<file path="src/rtl/gf_inv_4_seq_if.sv">
`default_nettype none
// ---------------------------------------------------------------------------
// Module      : gf_inv_4_seq_if
// Description : Operand/result handshake bundle for the sequential GF(2^4)
//               inverter. The master drives operands and accepts results.
// Revision    : 1.0 - initial release
// ---------------------------------------------------------------------------
interface gf_inv_4_seq_if;
  logic       in_valid;
  logic [3:0] in_data;
  logic       in_ready;
  logic       out_valid;
  logic [3:0] out_data;
  logic       out_ready;

  modport master (
    output in_valid,
    output in_data,
    output out_ready,
    input  in_ready,
    input  out_valid,
    input  out_data
  );

  modport slave (
    input  in_valid,
    input  in_data,
    input  out_ready,
    output in_ready,
    output out_valid,
    output out_data
  );
endinterface
`default_nettype wire

</file>
<file path="src/rtl/gf_inv_4_seq.sv">
`default_nettype none
// ---------------------------------------------------------------------------
// Module      : gf_inv_4_seq
// Description : Multi-cycle GF(2^4) inverter over GF(2^2) normal basis.
//               A single GF(2^2) multiplier is time-shared across three
//               compute states (S1: a*b, S2: d*b, S3: d*a).
// Revision    : 1.0 - initial release
// ---------------------------------------------------------------------------
module gf_inv_4_seq #(
  parameter int CNT_W = 8
) (
  input  logic             clk,
  input  logic             rst_n,
  gf_inv_4_seq_if.slave    bus,
  output logic             busy,
  output logic [CNT_W-1:0] ops_done
);

  typedef enum logic [2:0] {
    IDLE = 3'd0,
    S1   = 3'd1,
    S2   = 3'd2,
    S3   = 3'd3,
    DONE = 3'd4
  } state_t;

  // GF(2^2) multiply in normal basis [Omega^2, Omega]
  function automatic logic [1:0] mul2(input logic [1:0] x, input logic [1:0] y);
    logic e;
    e = (x[1] ^ x[0]) & (y[1] ^ y[0]);
    return {(x[1] & y[1]) ^ e, (x[0] & y[0]) ^ e};
  endfunction

  // Squaring, which in GF(2^2) is also inversion
  function automatic logic [1:0] sq2(input logic [1:0] x);
    return {x[0], x[1]};
  endfunction

  // Square followed by scaling with the tower-field constant
  function automatic logic [1:0] sqscl2(input logic [1:0] x);
    return {x[1] ^ x[0], x[0]};
  endfunction

  state_t           r_state;
  state_t           w_state_nxt;
  logic [1:0]       r_a;
  logic [1:0]       r_b;
  logic [1:0]       r_d;
  logic [3:0]       r_q;
  logic             r_out_valid;
  logic [CNT_W-1:0] r_cnt;

  logic             w_in_ready;
  logic             w_accept;
  logic             w_handoff;
  logic [1:0]       w_mx;
  logic [1:0]       w_my;
  logic [1:0]       w_prod;
  logic [1:0]       w_c;

  assign w_in_ready = (r_state == IDLE) | ((r_state == DONE) & bus.out_ready);
  assign w_accept   = bus.in_valid & w_in_ready;
  assign w_handoff  = r_out_valid & bus.out_ready;

  // Steer the shared multiplier operands according to the compute phase
  always_comb begin
    w_mx = r_a;
    w_my = r_b;
    case (r_state)
      S2:      begin w_mx = r_d; w_my = r_b; end
      S3:      begin w_mx = r_d; w_my = r_a; end
      default: begin w_mx = r_a; w_my = r_b; end
    endcase
  end

  // The one and only GF(2^2) multiplier
  assign w_prod = mul2(w_mx, w_my);
  assign w_c    = w_prod ^ sqscl2(r_a ^ r_b);

  // Next-state decode
  always_comb begin
    w_state_nxt = r_state;
    case (r_state)
      IDLE: if (w_accept) w_state_nxt = S1;
      S1:   w_state_nxt = S2;
      S2:   w_state_nxt = S3;
      S3:   w_state_nxt = DONE;
      DONE: begin
        if (bus.out_ready) begin
          w_state_nxt = bus.in_valid ? S1 : IDLE;
        end
      end
      default: w_state_nxt = IDLE;
    endcase
  end

  // State, operand and result registers
  always_ff @(posedge clk or negedge rst_n) begin
    if (!rst_n) begin
      r_state     <= IDLE;
      r_a         <= 2'b00;
      r_b         <= 2'b00;
      r_d         <= 2'b00;
      r_q         <= 4'b0000;
      r_out_valid <= 1'b0;
    end else begin
      r_state     <= w_state_nxt;
      r_out_valid <= (w_state_nxt == DONE);
      if (w_accept) begin
        r_a <= bus.in_data[3:2];
        r_b <= bus.in_data[1:0];
      end
      if (r_state == S1) r_d <= sq2(w_c);
      if (r_state == S2) r_q[3:2] <= w_prod;
      if (r_state == S3) r_q[1:0] <= w_prod;
    end
  end

  // Completed-handoff counter, wraps naturally at 2^CNT_W
  always_ff @(posedge clk or negedge rst_n) begin
    if (!rst_n) begin
      r_cnt <= '0;
    end else if (w_handoff) begin
      r_cnt <= r_cnt + CNT_W'(1);
    end
  end

  assign bus.in_ready  = w_in_ready;
  assign bus.out_valid = r_out_valid;
  assign bus.out_data  = r_q;
  assign busy          = (r_state == S1) | (r_state == S2) | (r_state == S3);
  assign ops_done      = r_cnt;

endmodule
`default_nettype wire

</file>
<file path="src/flat_wrapper.sv">
// flat-port wrapper written by rule: the top's interface ports become plain ports
module gf_inv_4_seq_flat 
#(
  parameter int CNT_W = 8
)
  (clk, rst_n, busy, ops_done, bus_in_valid, bus_in_data, bus_out_ready, bus_in_ready, bus_out_valid, bus_out_data);
  gf_inv_4_seq_if bus_i ();
  input  logic clk;
  input  logic rst_n;
  output logic busy;
  output logic [CNT_W-1:0] ops_done;
  input wire logic [$bits(bus_i.in_valid)-1:0] bus_in_valid;
  input wire logic [$bits(bus_i.in_data)-1:0] bus_in_data;
  input wire logic [$bits(bus_i.out_ready)-1:0] bus_out_ready;
  output wire logic [$bits(bus_i.in_ready)-1:0] bus_in_ready;
  output wire logic [$bits(bus_i.out_valid)-1:0] bus_out_valid;
  output wire logic [$bits(bus_i.out_data)-1:0] bus_out_data;
  assign bus_i.in_valid = bus_in_valid;
  assign bus_i.in_data = bus_in_data;
  assign bus_i.out_ready = bus_out_ready;
  assign bus_in_ready = bus_i.in_ready;
  assign bus_out_valid = bus_i.out_valid;
  assign bus_out_data = bus_i.out_data;
  gf_inv_4_seq #(.CNT_W(CNT_W)) u_core (.clk(clk), .rst_n(rst_n), .bus(bus_i), .busy(busy), .ops_done(ops_done));
endmodule
</file>
<file path="config.mk">
export PLATFORM = ihp-sg13g2
export DESIGN_NAME = gf_inv_4_seq_flat
export DESIGN_NICKNAME = d
export VERILOG_FILES = /design/src/rtl/gf_inv_4_seq_if.sv /design/src/rtl/gf_inv_4_seq.sv /design/src/flat_wrapper.sv
export SDC_FILE = /design/constraint.sdc
export NUM_CORES = 1
export LEC_CHECK = 0
export BUFFER_PORTS_ARGS = -buffer_cell sg13g2_buf_1
export CAP_MARGIN = 20
export CORE_AREA = 22 22 85 88
export CTS_CLUSTER_DIAMETER = 200
export DETAILED_ROUTE_END_ITERATION = 16
export DIE_AREA = 0 0 107 110
export HOLD_SLACK_MARGIN = 0.1
export PLACE_DENSITY = 0.73
export SETUP_SLACK_MARGIN = 0.15
export SLEW_MARGIN = 20
export SYNTH_ARGS = -nofsm -noshare
export SYNTH_HDL_FRONTEND = slang
export SYNTH_SLANG_ARGS = --single-unit
</file>
<file path="constraint.sdc">
create_clock -name clk -period 1.3 [get_ports clk]
set_input_delay 0.065 -clock clk [delete_from_list [all_inputs] [get_ports clk]]
set_output_delay 0.065 -clock clk [all_outputs]
set_load 0.01 [all_outputs]
</file>
==> results of run 1 <==
==> worst reg2reg max path: cells and delay by family, from the launching register on <==
kind	cells	stage delay (ns)
multiplexers	2	0.31
XOR/XNOR	2	0.26
AND/OR/NAND/NOR	2	0.11
flip-flops	1	0.28
==> per-layer routing <==
layer	GRT usage (%)	part of all wire [%]	vias up
Metal1	-	-	424
Metal4	0	3.9	0
Metal5	0	0	-
Metal2	10.54	55	331
Metal3	5.892	42	18
==> cell usage after synthesis <==
cell type	count	area, µm²
dfrbpq_1	21	1029
xnor2_1	15	217.7
mux2_1	9	163.3
nand3_1	9	81.65
nand2_1	8	58.06
nor2_1	5	36.29
nor2b_1	4	36.29
o21ai_1	4	36.29
inv_1	3	16.33
mux2_2	3	59.88
xor2_1	3	43.55
nand2b_1	2	18.14
a21o_1	1	12.70
a22oi_1	1	10.85
and2_1	1	9.072
buf_2	1	9.072
buf_8	1	23.59
nand2b_2	1	14.52
nand3b_1	1	12.70
nand4_1	1	10.89
nor3_1	1	9.072
or2_1	1	9.072
==> logic make-up (layout without fill, tap and decap cells) <==
| group | count (synthesis) | in the layout | synth area share [%] |
|---|---|---|---|
| DFF | 21 | 21 | 53.64 |
| muxes | 12 | 12 | 11.64 |
| AOI/OAI and AO/OA | 6 | 6 | 3.120 |
| xor gates and xnor gates | 18 | 18 | 13.62 |
| buffers and inverters | 5 | 50 | 2.554 |
| and+or+nand+nor | 34 | 34 | 15.42 |
==> state kept, by name, indices dropped and copies added, names as in the netlist <==
| signal | count |
|---|---|
| u_core.r_d | 2 |
| u_core.r_a | 2 |
| u_core.bus.out_data | 4 |
| u_core.r_state | 2 |
| u_core.bus.out_valid | 1 |
| u_core.ops_done | 8 |
| u_core.r_b | 2 |
==> worst max-delay path by stage <==
| stage | startpoint | end | slack, ns | cells after the start |
|---|---|---|---|---|
| 4_1_cts | u_core.r_state[1]$_DFF_PN0_ | u_core.r_d[0]$_DFFE_PN0P_ | 0.16 | 6 |
| 2_1_floorplan | u_core.bus.out_valid$_DFF_PN0_ | u_core.r_d[0]$_DFFE_PN0P_ | 0.17 | 6 |
| 3_3_place_gp | u_core.r_state[1]$_DFF_PN0_ | u_core.r_d[0]$_DFFE_PN0P_ | 0.17 | 6 |
| 6_report | u_core.r_state[0]$_DFF_PN0_ | u_core.r_d[0]$_DFFE_PN0P_ | 0.22 | 6 |
| 3_5_place_dp | u_core.r_state[1]$_DFF_PN0_ | u_core.r_d[0]$_DFFE_PN0P_ | 0.1 | 6 |
| 5_1_grt | u_core.bus.out_valid$_DFF_PN0_ | u_core.r_d[0]$_DFFE_PN0P_ | 0.16 | 6 |
==> report_power, final <==
group	total [µW]	internal (µW)	switching [µW]
Clock	219	83.8	135
Combinational	1180	638	537
Sequential	1420	1250	169
==> metrics by stage <==
| stage | hold WS (ns) | area, µm² |
|---|---|---|
| after floorplan | 0.1620 | 1920 |
| after global placement | 0.2575 | 2097 |
| after detailed placement | 0.2594 | 2097 |
| after CTS | 0.1158 | 2252 |
| after global routing | 0.1155 | 2286 |
| final | 0.1248 | 2286 |
==> cell usage in the layout (no fill, tap or decap), types with 4 or more instances in the layout <==
cell            n
buf_1          34
dfrbpq_1       19
xnor2_1        15
nand3_1         9
mux2_1          9
nand2_1         8
inv_1           6
buf_2           5
dlygate4sd3_1   5
o21ai_1         4
nor2_1          4
==> timing repair <==
action / CTS / global route
resized for setup: 1 / 2
pin swaps: 2 / 4
hold buffers: 5 / 0
endpoints found under the setup margin: 2 / 7
endpoints found under the hold margin: 5 / 0
setup buffers: 1 / 4
==> cell type report <==
class | count | share of cell area (%)
clock buffers | 5 | 1.984
inverters | 3 | 0.7143
clock inverters | 3 | 0.7143
flip-flops and latches | 21 | 45.16
multi-input cells | 70 | 37.06
repair buffers | 39 | 14.37
==> impl_metrics.env, run 1 <==
export IMPL_num_fill_cells=224
export IMPL_crit_reg2reg_launch="u_core.r_state[0]$_DFF_PN0_"
export IMPL_holdPathStages=3
export IMPL_crit_path_start_kind="flop"
export IMPL_wl_metal3_mm=1.268
export IMPL_yosys_register_bits=21
export IMPL_netlist_area_um2=1918
export IMPL_r2r_cells=6
export IMPL_hold_viol=0
export IMPL_drtAntennaViolNets=0
export IMPL_port_buffers=22
export IMPL_critical_path_required_ns=1.38
export IMPL_maxCapViolations=0
export IMPL_min_period_ns=1.079
export IMPL_fmax_mhz=927.0
export IMPL_min_to="u_core.bus.out_valid$_DFF_PN0_"
export IMPL_regArea_um2=1032
export IMPL_status="finished, final reports clean"
export IMPL_avgSynthCellArea_um2=19.98
export IMPL_cts_buffers=5
export IMPL_drt_metal2_wl_mm=1.665
export IMPL_die_area_um2=11770
export IMPL_slowest_delay_ns=0.28
export IMPL_rows=17
export IMPL_start_util_pct=47.46
export IMPL_worstHoldStart="bus_out_ready"
export IMPL_cp_end_kind="flop"
export IMPL_cp_top_family="multiplexers"
export IMPL_core_um2=4041
export IMPL_timing_final_ws_setup_ns=0.2213
export IMPL_fin_setup_tns_ns=0
export IMPL_grt_first_pass_wirelength_mm=4.960
export IMPL_drive_gt1_share_pct=9.220
export IMPL_insertion_delay_ns=0.19
export IMPL_tightest_slew_ns=0.2101
export IMPL_die_height_um=110
export IMPL_diodes=0
export IMPL_drv_fanout=0
export IMPL_powerDensity_nw_per_um2=1232
export IMPL_critPathSlowestCell="dfrbpq_1"
export IMPL_yosysSeqAreaShare_pct=53.64
export IMPL_htreeDepth=2
export IMPL_power_uw=2816
export IMPL_ys_types=22
export IMPL_ir_drop_v=0.008437
export IMPL_hold_path_class="in2reg"
export IMPL_r2r_end="u_core.r_d[0]$_DFFE_PN0P_"
export IMPL_cp_buffers_inverters=0
export IMPL_die_w_um=107
export IMPL_antenna_found_initial=0
export IMPL_dp_hpwl_mm=2.449
export IMPL_r2r_slack_ns=0.22
export IMPL_multi_input_area_um2=847.3
export IMPL_drtPass1Iterations=4
export IMPL_stdcell_count=141
export IMPL_wire_per_inst_um=21.66
export IMPL_fin_skew_ns=0.007715
export IMPL_placed_cells_incl_taps=123
export IMPL_path_max_fanout=8
export IMPL_relSlewSlack_pct=91.62
export IMPL_syn_inst=96
export IMPL_dpl_worst_slack_ns=0.09885
export IMPL_route_metal4_wl_um=119
export IMPL_globalRouteTotalUtil_pct=3.981
export IMPL_grt_pass1_vias=794
export IMPL_cts_buffer_depth=2
export IMPL_taps=0
export IMPL_grt_max_degree=9
export IMPL_timing_final_crit_share_pct=82.98
export IMPL_final_util_pct=56.58
export IMPL_syn2layout_area_growth_pct=19.21
export IMPL_cts_tree="built"
export IMPL_drc=0
export IMPL_clock_sinks=21
export IMPL_drv_slew=0
export IMPL_grt_ovfl_total=0
export IMPL_viasPerCell=5.482
export IMPL_worstPathCellList="mux2_1, nand3_1, nand2_1, xnor2_1, xnor2_1, mux2_1"
export IMPL_rsz0062_at_grt="false"
export IMPL_drt_wl_total_mm=3.054
export IMPL_synth_nets=104
export IMPL_num_vias=773
export IMPL_cts_root_buf="buf_2"
export IMPL_setup_viol=0
export IMPL_globalplace_congestion=0.5071
export IMPL_p_leak_uw=0.1213
export IMPL_pin_count=23
export IMPL_drt_iter0_drc=94
export IMPL_clk_pin_slew_ns=0.06
export IMPL_nNetsFinal=148
export IMPL_synth_warnings=1
export IMPL_crit_type="reg2reg"
export IMPL_critPathArrivalTime_ns=1.15
No activity file was read; power rests on OpenSTA's default activity.
==> inputs of run 2 (changes only) <==
ABC_AREA = 1   (was default)
CORE_AREA = default   (was 22 22 85 88)
CORE_MARGIN = 22   (was default)
CORE_UTILIZATION = 49   (was default)
DIE_AREA = default   (was 0 0 107 110)
PLACE_DENSITY = 0.76   (was 0.73)
clock period = 0.88 ns   (was 1.3 ns; I/O delays follow)
==> run 2 against run 1 <==
  * The run now ends with setup timing unresolved
  * Sequential share of layout area down 5.3 points
  * Final cell count up 37%
  * Area after synthesis up 1.3%
  * Die area down 2.8%
  * Combinational power up 75%
  * Critical path depth up 5
  * Register-to-register slack worse by 0.43 ns
  * Critical path type unchanged
  * Largest power group is now combinational logic
==> impl_metrics.env, run 2 <==
export IMPL_critPathArrivalTime_ns=1.18
export IMPL_tightest_slew_ns=0.1971
export IMPL_synth_ff_type="dfrbpq_1"
export IMPL_viasPerCell=4.891
export IMPL_grt_first_pass_wirelength_mm=5.688
export IMPL_port_buffers=22
export IMPL_synth_warnings=1
export IMPL_yosysTopAreaCell="dfrbpq_1"
export IMPL_path_max_fanout=4
export IMPL_grt_max_degree=8
export IMPL_synth_nets=127
export IMPL_start_util_pct=51.10
export IMPL_yosysSeqAreaShare_pct=52.94
export IMPL_yosys_top_cells_count="nand2_1, dfrbpq_1, nand2_2"
export IMPL_globalRouteTotalUtil_pct=4.722
export IMPL_timing_final_ws_setup_ns=-0.2071
export IMPL_fin_skew_ns=0.009028
export IMPL_largest_register_ffs=8
export IMPL_hold_viol=0
export IMPL_crit_type="reg2reg"
export IMPL_syn_inst=119
export IMPL_cts_root_buf="buf_2"
export IMPL_num_vias=944
export IMPL_min_period_ns=1.087
export IMPL_die_area_um2=11440
export IMPL_yosys_register_bits=21
export IMPL_ir_drop_v=0.02474
export IMPL_drive_gt1_share_pct=22.28
export IMPL_diodes=0
export IMPL_die_height_um=107.0
export IMPL_cp_end_kind="flop"
export IMPL_grt_ovfl_total=0
export IMPL_fin_setup_tns_ns=-1.687
export IMPL_netlist_area_um2=1943
export IMPL_synth_top_cell_area_share_pct=52.94
export IMPL_wire_per_inst_um=18.53
export IMPL_dp_hpwl_mm=2.857
export IMPL_drv_fanout=0
export IMPL_dpl_worst_slack_ns=-0.2230
export IMPL_hold_path_class="in2reg"
export IMPL_layout_commonest_cell="buf_1"
export IMPL_internal_power_uw=2849
export IMPL_violations="setup timing"
export IMPL_rows=16
export IMPL_maxCapViolations=0
export IMPL_drt_wl_total_mm=3.577
export IMPL_cts_tree="built"
export IMPL_timing_final_crit_share_pct=123.5
export IMPL_drv_slew=0
export IMPL_hold_slack_ns=0.1196
export IMPL_clk_pin_slew_ns=0.07
export IMPL_power_switching_uw=1508
export IMPL_synthTopCellsByArea="dfrbpq_1, nand2_1, nand2_2"
export IMPL_core_um2=3803
export IMPL_fmax_mhz=919.9
export IMPL_relSlewSlack_pct=92.14
export IMPL_final_util_pct=68.08
export IMPL_drtAntennaViolNets=0
export IMPL_taps=0
export IMPL_status="finished with violations"
export IMPL_pin_count=23
export IMPL_cts_buffer_depth=2
export IMPL_setup_viol=10
export IMPL_pwr_share_comb_pct=47.3
export IMPL_p_leak_uw=0.08947
export IMPL_drc=0
export IMPL_nNetsFinal=200
export IMPL_avgSynthCellArea_um2=16.33
export IMPL_globalplace_congestion=0.4881
export IMPL_powerDensity_nw_per_um2=1683
export IMPL_cts_buffers=5
export IMPL_drt_iter0_drc=45
export IMPL_critical_path_required_ns=0.97
export IMPL_postLayoutCellArea_um2=2589
export IMPL_htreeDepth=2
export IMPL_clock_sinks=21
export IMPL_placed_area_um2=2380
export IMPL_final_cell_mix="buf_1, nand2_1, dfrbpq_1, nand2_2"
export IMPL_grt_pass1_vias=953
export IMPL_drtPass1Iterations=4
export IMPL_swShare_pct=34.62
export IMPL_ys_types=19
export IMPL_crit_path_start_kind="flop"
export IMPL_insertion_delay_ns=0.20
export IMPL_synth_most_common_cell="nand2_1"
export IMPL_antenna_found_initial=0
export IMPL_seq_power_share_pct=45.2
export IMPL_syn2layout_area_growth_pct=33.24
export IMPL_die_w_um=107.0
export IMPL_clkPwrFrac_pct=7.5
export IMPL_rsz0062_at_grt="true"
-- run 2: cell families after synthesis --
kind of cell | after synthesis | share of synthesized area, %
xor gates and xnor gates | 11 | 8.217
buffers and inverters | 12 | 3.922
AOI/OAI and AO/OA | 10 | 4.669
DFF | 21 | 52.94
and+or+nand+nor | 63 | 28.38
muxes | 2 | 1.867
-- run 2: per-stage QoR --
stage / power [µW] / instances
floorplan: 3200 / 119
global placement: 3817 / 175
detailed placement: 3914 / 175
CTS: 4296 / 191
finish: 4357 / 193
global route: 4717 / 193
-- run 2: metal layers --
| metal | vias to the layer above | global-route usage, % | wire length (µm) |
|---|---|---|---|
| Metal1 | 539 | - | - |
| Metal5 | - | 0 | 0 |
| Metal4 | 0 | 0 | 63 |
| Metal3 | 12 | 7.115 | 1356 |
| Metal2 | 393 | 12.50 | 2157 |
-- run 2: what timing repair did --
| action | in CTS | in global routing |
|---|---|---|
| endpoints found under the setup margin | 21 | 24 |
| pin swaps | 5 | 3 |
| hold buffers | 5 | 0 |
| resized for setup | 4 | 5 |
| setup buffers | 3 | 2 |
| endpoints found under the hold margin | 5 | 0 |
-- run 2: area by class of cell --
type                            instances  area (µm²)
Sequential cell                        21        1032
Inverter                               12       78.02
Timing Repair Buffer                   66       544.3
Clock inverter                          3       16.33
Multi-Input combinational cell         86       872.7
Clock buffer                            5       45.36
Fill cell                             192        1214
-- run 2: worst paths after layout --
check,startpoint,to,cells after the start,slack (ns)
min in group asynchronous,rst_n,u_core.ops_done[7]$_DFFE_PN0P_,1,0.13
max in group asynchronous,rst_n,u_core.r_b[0]$_DFFE_PN0P_,2,0.56
min,bus_out_ready,u_core.ops_done[0]$_DFFE_PN0P_,4,0.12
max,u_core.r_state[1]$_DFF_PN0_,u_core.r_d[0]$_DFFE_PN0P_,11,-0.21
max reg2reg,u_core.r_state[1]$_DFF_PN0_,u_core.r_d[0]$_DFFE_PN0P_,11,-0.21
min reg2reg,u_core.bus.out_data[2]$_DFFE_PN0P_,u_core.bus.out_data[2]$_DFFE_PN0P_,2,0.30
-- run 2: critical path, stage by stage, from the launching register on --
cell      delay [ns]
dfrbpq_2        0.23
inv_4           0.03
nor2_2          0.09
nand2_1         0.06
o21ai_1         0.09
xnor2_1         0.14
nand2_2         0.08
nand2_2         0.05
nand2_2         0.07
nand2_2         0.04
nand3_1         0.07
nand2_1         0.04
-- run 2: power groups by stage --
stage	sequential (µW)	clock, µW	combinational [µW]
2_1_floorplan	2040	0	1170
3_3_place_gp	1980	0	1840
3_5_place_dp	1990	0	1920
4_1_cts	1970	332	1990
5_1_grt	2000	381	2340
6_report	1970	327	2060
==> inputs of run 3 (changes only) <==
GPL_ROUTABILITY_DRIVEN = 0   (was default)
clock period = 1 ns   (was 0.88 ns; I/O delays follow)
==> run 3 against run 2 <==
  * The run still ends with setup timing unresolved
  * Worst hold slack got worse by 0.025 ns
  * First-iteration DRC count rose by 53%
  * Critical endpoint is now u_core.r_d[1]$_DFFE_PN0P_
  * Total power fell by 12%
  * Sequential share of layout area fell by 0.084 points
==> impl_metrics.env, run 3 (synthesized netlist as in run 2, its figures left out) <==
export IMPL_clk_pin_slew_ns=0.06
export IMPL_cp_end_kind="flop"
export IMPL_ir_drop_v=0.01817
export IMPL_drv_slew=0
export IMPL_rsz0062_at_grt="true"
export IMPL_stdcell_count=193
export IMPL_layout_commonest_cell="buf_1"
export IMPL_insertion_delay_ns=0.20
export IMPL_powerDensity_nw_per_um2=1476
export IMPL_fin_skew_ns=0.007104
export IMPL_die_height_um=107.0
export IMPL_taps=0
export IMPL_min_period_ns=1.108
export IMPL_grt_ovfl_total=0
export IMPL_rows=16
export IMPL_swShare_pct=34.27
export IMPL_timing_final_ws_setup_ns=-0.1083
export IMPL_final_cell_mix="buf_1, nand2_1, dfrbpq_1, nand2_2, inv_1"
export IMPL_seq_power_share_pct=45.6
export IMPL_htreeDepth=2
export IMPL_maxCapViolations=0
export IMPL_fin_setup_tns_ns=-0.6871
export IMPL_violations="setup timing"
export IMPL_critical_path_required_ns=1.09
export IMPL_largest_register_ffs=8
export IMPL_internal_power_uw=2518
export IMPL_clkPwrFrac_pct=7.5
export IMPL_power_switching_uw=1313
export IMPL_holdPathStages=3
export IMPL_status="finished with violations"
export IMPL_hold_viol=0
export IMPL_grt_first_pass_wirelength_mm=5.608
export IMPL_p_leak_uw=0.09237
export IMPL_start_util_pct=51.10
export IMPL_drt_metal2_wl_mm=1.984
export IMPL_syn2layout_area_growth_pct=33.52
export IMPL_drtAntennaViolNets=0
export IMPL_fmax_mhz=902.3
export IMPL_die_area_um2=11440
export IMPL_timing_final_crit_share_pct=110.8
export IMPL_critPathArrivalTime_ns=1.20
export IMPL_drt_wl_total_mm=3.497
export IMPL_nNetsFinal=200
export IMPL_tightest_slew_ns=0.2287
export IMPL_wl_metal3_mm=1.441
export IMPL_wire_per_inst_um=18.12
export IMPL_die_w_um=107.0
export IMPL_r2r_cells=11
export IMPL_globalRouteTotalUtil_pct=4.571
export IMPL_pin_count=23
export IMPL_cts_buffers=5
export IMPL_drive_gt1_share_pct=20.73
export IMPL_cts_buffer_depth=2
export IMPL_crit_type="reg2reg"
export IMPL_route_metal4_wl_um=72
export IMPL_core_um2=3803
export IMPL_port_buffers=22
export IMPL_crit_path_start_kind="flop"
export IMPL_diodes=0
export IMPL_drv_fanout=0
export IMPL_pwr_share_comb_pct=46.9
export IMPL_num_vias=968
export IMPL_drc=0
export IMPL_grt_pass1_vias=962
export IMPL_viasPerCell=5.016
export IMPL_cts_tree="built"
export IMPL_antenna_found_initial=0
export IMPL_placed_cells_incl_taps=163
export IMPL_final_util_pct=68.23
export IMPL_grt_max_degree=9
export IMPL_clock_sinks=21
export IMPL_relSlewSlack_pct=90.88
export IMPL_drt_iter0_drc=69
export IMPL_cts_root_buf="buf_2"
export IMPL_drtPass1Iterations=4
export IMPL_setup_viol=9
export IMPL_path_max_fanout=4
export IMPL_dp_hpwl_mm=2.712
export IMPL_hold_path_class="in2reg"
## run 3: worst max-delay path, cell delays in order, from the launching register on
cell      delay (ns)
dfrbpq_2        0.23
inv_4           0.03
nor2_2          0.08
nand2_1         0.06
o21ai_1         0.09
xnor2_1         0.15
nand2_2         0.08
nand2_2         0.05
nand2_2         0.07
nand2_2         0.04
nand3_1         0.07
nand2_1         0.04
## run 3: worst paths after layout
path                                           startpoint                             end  slack (ns)
setup / recovery              u_core.r_state[1]$_DFF_PN0_       u_core.r_d[1]$_DFFE_PN0P_       -0.11
hold / removal                              bus_out_ready  u_core.bus.out_valid$_DFF_PN0_        0.09
setup reg to reg              u_core.r_state[1]$_DFF_PN0_       u_core.r_d[1]$_DFFE_PN0P_       -0.11
hold reg to reg            u_core.ops_done[7]$_DFFE_PN0P_  u_core.ops_done[7]$_DFFE_PN0P_        0.30
max in group asynchronous                           rst_n  u_core.ops_done[0]$_DFFE_PN0P_        0.26
min in group asynchronous                           rst_n     u_core.r_state[1]$_DFF_PN0_        0.44
## run 3: per-layer routing
metal | global-route usage [%] | share of wire (%) | up-vias
Metal2 | 12.23 | 57 | 413
Metal4 | 0 | 2.1 | 0
Metal1 | - | - | 537
Metal5 | 0 | 0 | -
Metal3 | 6.789 | 41 | 18
## run 3: metrics by stage
| step | setup slack, ns | power [µW] | area, µm² | hold slack, ns |
|---|---|---|---|---|
| 6_report | -0.1083 | 3831 | 2595 | 0.09429 |
| 5_1_grt | -0.2317 | 4119 | 2595 | 0.1049 |
| 4_1_cts | -0.1124 | 3778 | 2551 | 0.09334 |
| 3_3_place_gp | -0.08292 | 3271 | 2286 | 0.2244 |
| 3_5_place_dp | -0.1403 | 3343 | 2286 | 0.2285 |
| 2_1_floorplan | -0.01799 | 2811 | 1960 | 0.1470 |
## run 3: repair_timing
action | 4_1_cts | 5_1_grt
resized for setup | 7 | 2
pin swaps | 11 | 7
endpoints found under the setup margin | 16 | 20
setup buffers | 12 | 4
hold endpoints to repair | 6 | 0
hold buffers | 6 | 0
## run 3: area by class of cell
cell class / instances / area, µm²
Clock buffer: 5 / 45.36
Sequential cell: 21 / 1032
Clock inverter: 3 / 16.33
Fill cell: 183 / 1208
Inverter: 12 / 78.02
Multi-Input combinational cell: 86 / 867.3
Timing Repair Buffer: 66 / 555.2
## run 3: power by group through the flow
stage | Combinational, µW | Clock [µW] | Sequential (µW)
floorplan | 1020 | 0 | 1790
global placement | 1510 | 0 | 1760
detailed placement | 1570 | 0 | 1770
CTS | 1730 | 297 | 1750
global route | 2020 | 324 | 1770
finish | 1790 | 289 | 1750
